### src/rtl/counter_uart_reporter_if.sv
// TX FIFO write port shared between the reporter (master) and the
// downstream byte FIFO (slave). The master pushes one ASCII byte per
// high cycle of o_tx_push; the slave back-pressures with i_tx_full.
interface counter_uart_reporter_if;
   logic       o_tx_push;
   logic [7:0] o_tx_data;
   logic       i_tx_full;

   modport master (
      output o_tx_push,
      output o_tx_data,
      input  i_tx_full
   );

   modport slave (
      input  o_tx_push,
      input  o_tx_data,
      output i_tx_full
   );
endinterface

### src/rtl/counter_uart_reporter.sv
// Counter reporter: snapshots a 14-bit counter on request (or automatically
// when it changes), converts it to four decimal ASCII digits and streams the
// frame into a TX FIFO, optionally terminated by CR LF. Values above
// MAX_VALUE are reported as "----". Requests arriving while a frame is in
// flight are dropped and flagged; automatic changes coalesce into one frame.
module counter_uart_reporter #(
   parameter int SEND_CRLF = 1,
   parameter int MAX_VALUE = 9999
) (
   input  logic                            clk,
   input  logic                            rst,
   input  logic [13:0]                     i_counter,
   input  logic                            i_report,
   input  logic                            i_auto,
   counter_uart_reporter_if.master         tx,
   output logic                            o_busy,
   output logic                            o_drop
);

   typedef enum logic [1:0] {
      IDLE = 2'd0,
      LOAD = 2'd1,
      SEND = 2'd2
   } state_t;

   // Four digits can only show up to 9999, so a larger limit is clamped.
   localparam int          MAX_CLAMP = (MAX_VALUE > 9999) ? 9999 :
                                       ((MAX_VALUE < 0) ? 0 : MAX_VALUE);
   localparam logic [13:0] MAX_L     = 14'(MAX_CLAMP);
   // Index of the final byte of a frame: digits 0..3, then CR (4), LF (5).
   localparam logic [2:0]  LAST_IDX  = (SEND_CRLF != 0) ? 3'd5 : 3'd3;

   state_t      state_q, state_d;
   logic [13:0] snap_q, snap_d;
   logic [13:0] last_q, last_d;
   logic [2:0]  idx_q, idx_d;
   logic [15:0] digits_q, digits_d;
   logic        ovf_q, ovf_d;

   logic [19:0] bcd_w;
   logic        trigger_w;
   logic        push_w;
   logic [7:0]  cur_byte_w;
   logic [3:0]  cur_digit_w;

   // Shift-and-add-3 binary to BCD; five digits cover the full 14-bit range
   // so that the ten-thousands digit can flag out-of-range values.
   function automatic logic [19:0] bin_to_bcd(input logic [13:0] bin);
      logic [19:0] bcd;
      bcd = '0;
      for (int b = 13; b >= 0; b--) begin
         for (int d = 0; d < 5; d++) begin
            if (bcd[d*4 +: 4] >= 4'd5) begin
               bcd[d*4 +: 4] = bcd[d*4 +: 4] + 4'd3;
            end
         end
         bcd = {bcd[18:0], bin[b]};
      end
      return bcd;
   endfunction

   // Conversion of the frozen snapshot; only consumed during LOAD.
   always_comb begin
      bcd_w = bin_to_bcd(snap_q);
   end

   // Digit under the byte index, thousands first.
   always_comb begin
      cur_digit_w = 4'd0;
      case (idx_q)
         3'd0:    cur_digit_w = digits_q[15:12];
         3'd1:    cur_digit_w = digits_q[11:8];
         3'd2:    cur_digit_w = digits_q[7:4];
         3'd3:    cur_digit_w = digits_q[3:0];
         default: cur_digit_w = 4'd0;
      endcase
   end

   // ASCII byte for the current index; held steady while the FIFO is full.
   always_comb begin
      cur_byte_w = 8'h00;
      if (idx_q <= 3'd3) begin
         cur_byte_w = ovf_q ? 8'h2D : {4'h3, cur_digit_w};
      end else if (idx_q == 3'd4) begin
         cur_byte_w = 8'h0D;
      end else if (idx_q == 3'd5) begin
         cur_byte_w = 8'h0A;
      end
   end

   // Next-state and output logic of the frame sequencer.
   always_comb begin
      state_d   = state_q;
      snap_d    = snap_q;
      last_d    = last_q;
      idx_d     = idx_q;
      digits_d  = digits_q;
      ovf_d     = ovf_q;
      trigger_w = i_report || (i_auto && (i_counter != last_q));
      push_w    = 1'b0;

      case (state_q)
         IDLE: begin
            idx_d = 3'd0;
            if (trigger_w) begin
               snap_d  = i_counter;
               state_d = LOAD;
            end
         end
         LOAD: begin
            digits_d = bcd_w[15:0];
            ovf_d    = (snap_q > MAX_L) || (bcd_w[19:16] != 4'd0);
            idx_d    = 3'd0;
            state_d  = SEND;
         end
         SEND: begin
            push_w = !tx.i_tx_full;
            if (push_w) begin
               if (idx_q == LAST_IDX) begin
                  idx_d   = 3'd0;
                  last_d  = snap_q;
                  state_d = IDLE;
               end else begin
                  idx_d = idx_q + 3'd1;
               end
            end
         end
         default: begin
            state_d = IDLE;
            idx_d   = 3'd0;
         end
      endcase
   end

   // Push is gated combinationally by i_tx_full; outputs collapse to their
   // idle values as soon as the asynchronous reset forces the state to IDLE.
   assign tx.o_tx_push = push_w;
   assign tx.o_tx_data = (state_q == SEND) ? cur_byte_w : 8'h00;
   assign o_busy       = (state_q != IDLE);
   assign o_drop       = i_report && (state_q != IDLE);

   // State and datapath registers with asynchronous active-low reset.
   always_ff @(posedge clk or negedge rst) begin
      if (!rst) begin
         state_q  <= IDLE;
         snap_q   <= '0;
         last_q   <= '0;
         idx_q    <= '0;
         digits_q <= '0;
         ovf_q    <= 1'b0;
      end else begin
         state_q  <= state_d;
         snap_q   <= snap_d;
         last_q   <= last_d;
         idx_q    <= idx_d;
         digits_q <= digits_d;
         ovf_q    <= ovf_d;
      end
   end

endmodule

### src/flat_wrapper.sv
// flat-port wrapper written by rule: the top's interface ports become plain ports
module counter_uart_reporter_flat 
#(
   parameter int SEND_CRLF = 1,
   parameter int MAX_VALUE = 9999
)
  (clk, rst, i_counter, i_report, i_auto, o_busy, o_drop, tx_o_tx_push, tx_o_tx_data, tx_i_tx_full);
  counter_uart_reporter_if tx_i ();
  input  logic clk;
  input  logic rst;
  input  logic [13:0] i_counter;
  input  logic i_report;
  input  logic i_auto;
  output logic o_busy;
  output logic o_drop;
  output wire logic [$bits(tx_i.o_tx_push)-1:0] tx_o_tx_push;
  output wire logic [$bits(tx_i.o_tx_data)-1:0] tx_o_tx_data;
  input wire logic [$bits(tx_i.i_tx_full)-1:0] tx_i_tx_full;
  assign tx_o_tx_push = tx_i.o_tx_push;
  assign tx_o_tx_data = tx_i.o_tx_data;
  assign tx_i.i_tx_full = tx_i_tx_full;
  counter_uart_reporter #(.SEND_CRLF(SEND_CRLF), .MAX_VALUE(MAX_VALUE)) u_core (.clk(clk), .rst(rst), .i_counter(i_counter), .i_report(i_report), .i_auto(i_auto), .tx(tx_i), .o_busy(o_busy), .o_drop(o_drop));
endmodule
### config.mk
export PLATFORM = asap7
export DESIGN_NAME = counter_uart_reporter_flat
export DESIGN_NICKNAME = d
export VERILOG_FILES = /design/src/rtl/counter_uart_reporter_if.sv /design/src/rtl/counter_uart_reporter.sv /design/src/flat_wrapper.sv
export SDC_FILE = /design/constraint.sdc
export NUM_CORES = 1
export LEC_CHECK = 0
export BUFFER_PORTS_ARGS = -buffer_cell BUFx2_ASAP7_75t_R
export CORE_ASPECT_RATIO = 1.1
export CORE_MARGIN = 1
export CORE_UTILIZATION = 63
export CORNER = TC
export DETAILED_ROUTE_END_ITERATION = 6
export PLACE_DENSITY = 0.79
export SYNTH_ARGS = -nofsm -noshare
export SYNTH_HDL_FRONTEND = slang
export SYNTH_SLANG_ARGS = --single-unit
### constraint.sdc
# times in ps, capacitances in fF
create_clock -name clk -period 650 [get_ports clk]
set_input_delay 32.5 -clock clk [delete_from_list [all_inputs] [get_ports clk]]
set_output_delay 32.5 -clock clk [all_outputs]
set_load 0.5 [all_outputs]
==> reports/qor.yml, run 1 <==
status:
  status: "finished clean"
floorplan:
  start_util_pct: 64.6
  die_w_microns: 13.0
  io-pin-count: 30
  dieHeight_microns: 14.1
  fp-row-count: 44
  die_area_sq_um: 185
  core_sq_um: 131
routing:
  drc: 0
  wl_per_cell_microns: 1.97
  num_vias: 6881
  drt_wl_total_microns: 1730
  dr.pass1.iters: 4
  ant_nets: 0
  via_per_inst: 7.83
  drt-initial-drc-count: 179
clocking:
  htreeDepth: 2
  cts_sinks: 50
  cts_buffers: 5
  cts.clk_slew.worst_paths_ps: 29
  worstSkewPairLatency_ps: 59
  clockBufferDepth: 2
  tritoncts: "built"
  root_buffer: "BUFx4"
sta:
  period_minus_slack_ps: 639
  finalClockSkew_ps: 4.63
  final.setup.tns_ps: 0
  post-route-period-util_pct: 98.4
  slew_headroom_pct: 26.6
  tightest_slew_ps: 235
  hold_ws_ps: 8.27
  drv_slew: 0
  rsz0062_at_grt: "yes"
  setup_viol: 0
  max_clock_freq_mhz: 1560
  finalHoldViolations: 0
global_route:
  grt_pass1_wl_microns: 2790
  grt_usage_pct: 11.2
  grt_max_degree: 51
  gr-total-overflow: 0
  grt_pass1_vias: 6197
synthesis:
  synth_comb_area_leader: "compound AO/OA/AOI/OAI gates"
  yosys_warnings: 1
  synth.yosys.seq_area_share_pct: 22.4
  async_flop_share_pct: 100
  synthCells: 688
  synthSimpleGateAreaFrac_pct: 30.2
  synth_fa_ha_area_share_pct: 0.311
  synth_compound_area_share_pct: 36.2
  syn_avg_cell_area_sq_um: 0.123
  synth_xor_area_share_pct: 3.42
  syn_area_sq_um: 84.5
  synth_cell_type_count: 50
  synth_ff_type: "DFFASRHQNx1"
  ys_seq_elements: 50
final_layout:
  syn_to_final_growth_pct: 11.5
  antenna_cells: 0
  fin_nets: 809
  drive_gt1_share_pct: 35.5
  fin_util_pct: 72.0
critical_path:
  end_kind: "register"
  critPathMaxFanout: 10
  reg2reg_depth: 15
  crit_arrival_ps: 682
  cp-start-kind: "register"
  worstPathRequired_ps: 693
  worstSetupPathType: "reg -> reg"
placement:
  hpwl_microns: 1340
  place_congestion: 0.587
  portBuffers: 27
flow_run:
  maxCapViolCount: 0
worst_hold_path:
  holdCritPathClass: "in -> async"
sequential cells by signal, indices dropped and copies added (netlist names):
register	count
u_core.last_q	14
u_core.digits_q	16
u_core.idx_q	3
u_core.state_q	2
u_core.snap_q	14
u_core.ovf_q	1
cell families after synthesis:
group	count (synthesis)
AND/OR/NAND/NOR	274
AO/OA/AOI/OAI	252
buffers and inverters	90
flip-flops	50
XOR/XNOR	18
adder cells (fa/ha/maj)	2
other	2
synthesized netlist by cell type, types with 2 or more instances:
master,instances,share of area [%]
AO21x1,77,8.0
NAND2x1,65,6.7
DFFASRHQNx1,50,22
OA21x2,50,6.0
AND3x1,45,4.7
AND2x2,37,3.8
OR3x1,37,3.8
NOR2x1,36,3.7
INVx1,34,1.8
BUFx2,32,2.8
OAI21x1,19,2.6
AOI21x1,17,2.3
OA211x2,14,1.9
AND4x1,13,1.6
OR4x1,13,1.6
XNOR2x2,13,2.5
BUFx3,12,1.2
OA31x2,11,2.8
AO32x1,10,1.4
AOI211x1,8,1.7
AO221x1,7,1.2
AO31x2,7,1.9
AOI22x1,7,1.2
BUFx6f,6,1.0
OR2x2,6,0.62
AO211x2,5,1.4
OR5x1,5,0.69
XOR2x2,5,0.95
INVx2,4,0.28
NAND3x1,4,0.76
NOR3x1,4,0.76
OA22x2,4,0.69
AND5x1,3,0.41
AO22x1,3,0.47
OA33x2,3,0.52
OAI22x1,3,0.52
AND3x2,2,0.24
AO22x2,2,0.35
AOI221x1,2,0.48
BUFx4f,2,0.28
MAJx2,2,0.31
final timing paths:
kind / start / endpoint / slack, ps
max: u_core.snap_q[8] / u_core.digits_q[10] / 11
min: rst / u_core.state_q[0] / 8
max reg2reg: u_core.snap_q[8] / u_core.digits_q[10] / 11
min reg2reg: u_core.digits_q[12] / u_core.digits_q[12] / 56
max in group asynchronous: rst / u_core.snap_q[11] / 594
min in group clk: i_counter[9] / u_core.snap_q[9] / 9
cells in the final DEF, fill, tap and decap left out, drive strengths merged, types with 3 or more instances in the layout:
master and n:
OAI22 3, NAND2 66, AND2 38, AO21 77, OA21 50, OA22 4
AO32 10, OR5 5, AND4 14, OR3 37, AO211 5, OA33 3
OA31 11, AOI21 17, NAND3 4, OAI21 19, AO22 7, AND3 47
AO31 7, DFFASRHQN 50, NOR2 36, BUF 102, XOR2 5, TIEHI 50
OR2 6, NOR3 5, XNOR2 13, OR4 13, OA211 14, AOI22 7
AOI211 8, AND5 3, AO221 8, INV 39
metal layers:
| layer | global-route usage (%) | up-vias | routed length, microns |
|---|---|---|---|
| M7 | 0 | - | 0 |
| M6 | 0 | 0 | 0 |
| M5 | 1.95 | 0 | 35 |
| M4 | 1.41 | 38 | 134 |
| M3 | 26.5 | 404 | 994 |
| M2 | 23.6 | 3768 | 571 |
| M1 | - | 2671 | - |
timing repair:
| item | CTS | global route |
|---|---|---|
| hold buffers | 14 | 0 |
| setup buffers | 2 | 18 |
| pin swaps | 1 | 8 |
| setup endpoints to repair | 1 | 12 |
| resized for setup | 2 | 4 |
| endpoints found under the hold margin | 14 | 0 |
| gates cloned | 0 | 2 |
critical path, cell delays in order, from the launching register on:
cell         delay [ps]
DFFASRHQNx1          76
INVx2                32
OA211x2              52
OR3x1                36
NAND2x2              27
AND4x2               51
AO32x1               39
OA31x2               42
OA21x2               40
AOI211x1             30
NOR3x1               40
OA21x2               37
AO21x1               25
AO221x1              33
AO211x2              30
AND3x2               27
cell type report:
type	count	area [sq um]
clock buffer	7	0.758
tie	52	2.27
multi-input combinational	548	59.6
fill	689	36.6
tap	88	2.57
clock inverter	1	0.117
timing repair buffer	95	8.24
sequential	50	19.0
inverter	38	1.74
metrics by stage:
stage,instance area [sq um],instances,setup slack (ps)
3_3_place_gp,90.1,835,10.3
5_1_grt,94.2,879,-2.71
2_1_floorplan,86.7,738,29.4
6_report,94.2,879,10.5
4_1_cts,92.3,859,0.787
3_5_place_dp,90.1,835,-0.967
Power of run 1 is not shown: default switching activity piles up to over one toggle a cycle in this logic, so the estimate is an artifact.
==> run 2: changes to the inputs <==
--- a/config.mk
+++ b/config.mk
@@ -8,10 +8,10 @@
 export BUFFER_PORTS_ARGS = -buffer_cell BUFx2_ASAP7_75t_R
 export CORE_ASPECT_RATIO = 1.1
 export CORE_MARGIN = 1
-export CORE_UTILIZATION = 63
+export CORE_UTILIZATION = 57
 export CORNER = TC
 export DETAILED_ROUTE_END_ITERATION = 6
-export PLACE_DENSITY = 0.79
+export PLACE_DENSITY = 0.76
 export SYNTH_ARGS = -nofsm -noshare
 export SYNTH_HDL_FRONTEND = slang
 export SYNTH_SLANG_ARGS = --single-unit
==> constraint.sdc (replaced) <==
# times in ps, capacitances in fF
create_clock -name clk -period 572 [get_ports clk]
set_input_delay 28.6 -clock clk [delete_from_list [all_inputs] [get_ports clk]]
set_output_delay 28.6 -clock clk [all_outputs]
set_load 0.5 [all_outputs]
==> reports/qor.yml, run 2 (same netlist as run 1, synthesis figures left out) <==
sta:
  finalHoldViolations: 0  # unchanged
  tightest_slew_ps: 228  # -6.94 ps
  post-route-period-util_pct: 108  # +9.8 points
  rsz0062_at_grt: "yes"
  max_clock_freq_mhz: 1620  # +3.3%
  finalClockSkew_ps: 5.68  # +1.06 ps
  setup_viol: 15  # +15
  period_minus_slack_ps: 619  # -20.4 ps
  hold_ws_ps: 4.89  # -3.38 ps
  drv_slew: 0  # unchanged
  slew_headroom_pct: 28.8  # +2.2 points
  final.setup.tns_ps: -533  # -533 ps
  fin_ws_ps: -47.1  # -57.6 ps
critical_path:
  worstPathRequired_ps: 612  # -81 ps
  reg2reg_setup_slack_ps: -47  # -58 ps
  cpPeakStageDelay_ps: 69  # -7 ps
  cpMostUsedCell: "OR4x1"
  crit_arrival_ps: 659  # -23 ps
  worstReg2RegStart: "u_core.snap_q[11]"
  worstSetupPathType: "reg -> reg"
  r2r-end: "u_core.digits_q[12]"
  path_buf_inv: 3  # +2
  end_kind: "register"
  cpLargestDelayFamily: "simple AND/OR/NAND/NOR gates"
  critPathSlowestCell: "DFFASRHQNx1"
  cp.depth: 18  # +3
  cp-start-kind: "register"
  cp-endpoint: "u_core.digits_q[12]"
  crit_path_start: "u_core.snap_q[11]"
  reg2reg_depth: 18  # +3
  path_cells: "BUFx6f > OR2x2 > OR4x1 > OA21x2 > AO22x2 > BUFx6f > AOI22x1 > AO32x1 > OA31x2 > BUFx3 > OAI21x1 > AND2x4 > OR4x1 > OR2x2 > AND3x4 > OA21x2 > OR4x1 > OAI21x1"
  critPathMaxFanout: 7  # -3
final_layout:
  largest_reg_flops: 16  # unchanged
  fin_nets: 944  # +17%
  antenna_cells: 0  # unchanged
  fin_util_pct: 73.9  # +1.9 points
  nFillCells: 728  # +5.7%
  final_common_cell: "BUFx3"
  regMostFlops: "u_core.digits_q"
  finalInstanceArea_sq_um: 108  # +15%
  final_cell_mix: "154 x BUFx3, 74 x AO21x1, 65 x NAND2x1, 52 x OA21x2"
  syn_to_final_growth_pct: 28.2
  top_regs: "u_core.digits_q x16, u_core.last_q x14, u_core.snap_q x14"
  drive_gt1_share_pct: 46.3  # +11 points
global_route:
  use_m2_pct: 22.6  # -0.92 points
  grtUsagem3_pct: 29.5  # +3.0 points
  grtUsagem4_pct: 1.80  # +0.39 points
  busiest_layer: "M3"
  grt_max_degree: 51  # unchanged
  grt_usage_pct: 11.7  # +0.55 points
  gr-total-overflow: 0  # unchanged
  grt_pass1_vias: 7056  # +14%
  grt_pass1_wl_microns: 3130  # +12%
routing:
  via_per_inst: 7.33  # -6.3%
  wl_per_cell_microns: 1.90  # -3.9%
  num_vias: 7478  # +8.7%
  drt_wl_total_microns: 1930  # +12%
  dr.pass1.iters: 4  # unchanged
  drt-initial-drc-count: 181  # +1.1%
  drc: 0  # unchanged
  ant_nets: 0  # unchanged
floorplan:
  start_util_pct: 57.6  # -6.9 points
  fp-row-count: 47  # +6.8%
  die_area_sq_um: 201  # +8.9%
  dieHeight_microns: 14.8  # +4.4%
  io-pin-count: 30  # unchanged
  core_sq_um: 147  # +12%
  die_w_microns: 13.6  # +4.3%
status:
  violations: "negative setup slack"
  status: "finished, violations left"
clocking:
  cts_sinks: 50  # unchanged
  worstSkewPairLatency_ps: 61  # about the same
  root_buffer: "BUFx4"
  tritoncts: "built"
  cts.clk_slew.worst_paths_ps: 29  # about the same
  htreeDepth: 2  # unchanged
  clockBufferDepth: 2  # unchanged
  cts_buffers: 5  # unchanged
placement:
  hpwl_microns: 1500  # +12%
  placed_area_sq_um: 102  # +13%
  place_congestion: 0.605  # +3.0%
  portBuffers: 27  # unchanged
flow_run:
  maxCapViolCount: 0  # unchanged
worst_hold_path:
  holdCritPathClass: "in -> reg"
## run 2: cell type report
class	count	area, sq um	area share, %
Multi-Input combinational cell	548	60.2	55.6
Timing Repair Buffer	230	21.5	19.8
Sequential cell	50	19.0	17.5
Tap cell	94	2.74	2.53
Tie cell	52	2.27	2.10
Inverter	38	1.79	1.65
Clock buffer	7	0.787	0.726
Clock inverter	1	0.102	0.0942
## run 2: through the flow
stage,worst slack [ps],std cells
2_1_floorplan,-37.6,738
3_5_place_dp,-49.5,963
4_1_cts,-36.8,1014
3_3_place_gp,-38.5,963
5_1_grt,-59.0,1020
6_report,-47.1,1020
## run 2: timing repair
item | in CTS | in global routing
gates cloned | 3 | 0
hold endpoints to repair | 14 | 0
setup buffers | 26 | 6
hold buffers | 14 | 0
gates resized for setup | 17 | 14
pin swaps | 53 | 27
setup endpoints to repair | 15 | 16
## run 2: worst min-delay path by stage
stage                  start                 end  slack [ps]  depth (start not counted)
6_report       i_counter[11]   u_core.snap_q[11]           5                          3
5_1_grt        i_counter[11]   u_core.snap_q[11]           1                          3
4_1_cts        i_counter[11]   u_core.snap_q[11]           4                          3
3_5_place_dp    i_counter[4]    u_core.snap_q[4]          57                          2
3_3_place_gp    i_counter[4]    u_core.snap_q[4]          56                          2
2_1_floorplan            rst  u_core.digits_q[0]           7                          0
## run 2: routing by layer
layer,vias to the layer above,routed length [microns]
M1,2939,-
M2,4090,598
M3,401,1160
M4,42,141
M5,4,36
M6,2,0
M7,-,0
## run 2: worst min-delay path: stages
cell,delay (ps)
BUFx2,15
BUFx2,19
AO21x1,21
Power of run 2 is left out for the same reason.
==> run 3: changes to the inputs <==
--- a/config.mk
+++ b/config.mk
@@ -6,12 +6,15 @@
 export NUM_CORES = 1
 export LEC_CHECK = 0
 export BUFFER_PORTS_ARGS = -buffer_cell BUFx2_ASAP7_75t_R
+export CELL_PAD_IN_SITES_DETAIL_PLACEMENT = 1
+export CELL_PAD_IN_SITES_GLOBAL_PLACEMENT = 1
 export CORE_ASPECT_RATIO = 1.1
 export CORE_MARGIN = 1
-export CORE_UTILIZATION = 57
+export CORE_UTILIZATION = 45
 export CORNER = TC
 export DETAILED_ROUTE_END_ITERATION = 6
-export PLACE_DENSITY = 0.76
+export HOLD_SLACK_MARGIN = 10.0
+export PLACE_DENSITY_LB_ADDON = 0.1
 export SYNTH_ARGS = -nofsm -noshare
 export SYNTH_HDL_FRONTEND = slang
 export SYNTH_SLANG_ARGS = --single-unit
==> reports/qor.yml, run 3 (same netlist as run 1, synthesis figures left out) <==
sta:
  rsz0062_at_grt: "yes"
  finalHoldViolations: 0  # unchanged
  post-route-period-util_pct: 109  # +1.2 points
  finalClockSkew_ps: 5.31  # -0.374 ps
  drv_slew: 0  # unchanged
  max_clock_freq_mhz: 1600  # -1.1%
  setup_viol: 15  # unchanged
  slew_headroom_pct: 18.2  # -11 points
  fin_ws_ps: -54.1  # -7.08 ps
  tightest_slew_ps: 262  # +33.9 ps
  period_minus_slack_ps: 626  # +7.08 ps
final_layout:
  regMostFlops: "u_core.digits_q"
  top_regs: "u_core.digits_q x16, u_core.last_q x14, u_core.snap_q x14"
  fin_nets: 963  # +2.0%
  nFillCells: 1429  # +96%
  final_cell_mix: "160 x BUFx3, 75 x AO21x1, 65 x NAND2x1, 59 x BUFx2, 52 x OA21x2"
  final_common_cell: "BUFx3"
  antenna_cells: 0  # unchanged
  final_cells: 1049  # +2.8%
  drive_gt1_share_pct: 47.2  # +0.87 points
  syn_to_final_growth_pct: 30.9
  largest_reg_flops: 16  # unchanged
floorplan:
  dieHeight_microns: 16.4  # +11%
  core_sq_um: 183  # +25%
  io-pin-count: 30  # unchanged
  die_w_microns: 15.1  # +11%
  die_area_sq_um: 247  # +23%
  fp-row-count: 52  # +11%
  start_util_pct: 46.3  # -11 points
critical_path:
  r2r-end: "u_core.digits_q[12]"
  critPathMaxFanout: 6  # -1
  end_kind: "register"
  worstSetupPathType: "reg -> reg"
  reg2reg_setup_slack_ps: -54  # -7 ps
  reg2reg_depth: 18  # unchanged
  worstReg2RegStart: "u_core.snap_q[10]"
  cp-start-kind: "register"
  worstPathRequired_ps: 614  # +2 ps
  crit_arrival_ps: 668  # +9 ps
clocking:
  cts_buffers: 5  # unchanged
  htreeDepth: 2  # unchanged
  worstSkewPairLatency_ps: 62  # about the same
  tritoncts: "built"
  clockBufferDepth: 2  # unchanged
  root_buffer: "BUFx4"
  cts_sinks: 50  # unchanged
  cts.clk_slew.worst_paths_ps: 32  # +3 ps
routing:
  via_per_inst: 7.17  # -2.2%
  wl_m2_microns: 760  # +27%
  dr.pass1.iters: 5  # +1
  drt_wl_total_microns: 2210  # +14%
  wl_m3_microns: 1320  # +14%
  wl_per_cell_microns: 2.11  # +11%
  num_vias: 7520  # +0.56%
  ant_nets: 0  # unchanged
  dr_wl_m4_microns: 98  # -30%
  drc: 0  # unchanged
  drt-initial-drc-count: 151  # -17%
placement:
  place_congestion: 0.569  # -6.0%
  portBuffers: 27  # unchanged
  dp_cells: 976  # +1.3%
  hpwl_microns: 1720  # +15%
status:
  status: "finished, violations left"
  violations: "negative setup slack"
global_route:
  gr-total-overflow: 0  # unchanged
  grt_pass1_wl_microns: 3540  # +13%
  grt_pass1_vias: 7447  # +5.5%
  grt_usage_pct: 10.8  # -0.98 points
  grt_max_degree: 51  # unchanged
worst_hold_path:
  holdCritPathClass: "in -> async"
flow_run:
  maxCapViolCount: 0  # unchanged
==> run 3: changes by cell type in the layout (fill, tap and decap cells not counted), sizes merged <==
cell and change:
BUF +17, INV +1, NOR3 +1
==> run 3: metal layers <==
layer	part of all wire (%)	track usage (%)
M7	0	0
M5	1.3	1.21
M3	60	27.5
M2	34	20.7
M4	4.4	1.47
M6	0	0
==> run 3: critical path: stages, from the launching register on <==
cell	delay, ps
DFFASRHQNx1	81
BUFx6f	31
OR3x1	32
OA211x2	41
AO22x2	38
AND4x2	30
BUFx6f	20
BUFx6f	15
OAI21x1	13
BUFx3	23
NAND2x1	10
OR5x1	48
AO33x2	48
AND2x4	27
OA211x2	35
AND3x4	32
OA21x2	28
OR4x1	42
OAI21x1	10
==> run 3: cell type report <==
type	instances	area, sq um	share of cell area (%)
Clock inverter	2	0.190	0.171
Clock buffer	6	0.714	0.646
Inverter	38	1.78	1.61
Tie cell	52	2.27	2.06
Tap cell	104	3.03	2.74
Sequential cell	50	19.0	17.1
Multi-Input combinational cell	549	61.1	55.2
Timing Repair Buffer	248	22.6	20.4
==> run 3: per-stage QoR <==
step           hold WS (ps)  utilization, %  setup WS, ps  instance area [sq um]  setup TNS [ps]
5_1_grt                18.8            60.5         -61.1                    111            -743
6_report               16.7            60.5         -54.1                    111            -579
2_1_floorplan          7.44               -         -37.6                   87.1            -284
3_5_place_dp           57.2            56.0         -49.0                    102            -547
3_3_place_gp           57.0            56.0         -41.7                    102            -407
4_1_cts                19.2            59.7         -42.2                    109            -468
==> run 3: worst max-delay path by stage <==
stage,startpoint,endpoint,slack (ps),depth (start not counted)
4_1_cts,u_core.snap_q[10],u_core.digits_q[12],-42,18
3_3_place_gp,u_core.snap_q[10],u_core.digits_q[12],-42,17
6_report,u_core.snap_q[10],u_core.digits_q[12],-54,18
3_5_place_dp,u_core.snap_q[10],u_core.digits_q[12],-49,17
5_1_grt,u_core.snap_q[10],u_core.digits_q[12],-61,18
2_1_floorplan,u_core.snap_q[13],u_core.digits_q[12],-38,16
==> run 3: what timing repair did <==
action	4_1_cts	5_1_grt
gates cloned	5	1
pin swaps	46	35
endpoints found under the hold margin	18	0
resized for setup	19	10
setup buffers	21	10
endpoints found under the setup margin	15	16
hold buffers	30	0
Power of run 3 is left out for the same reason.
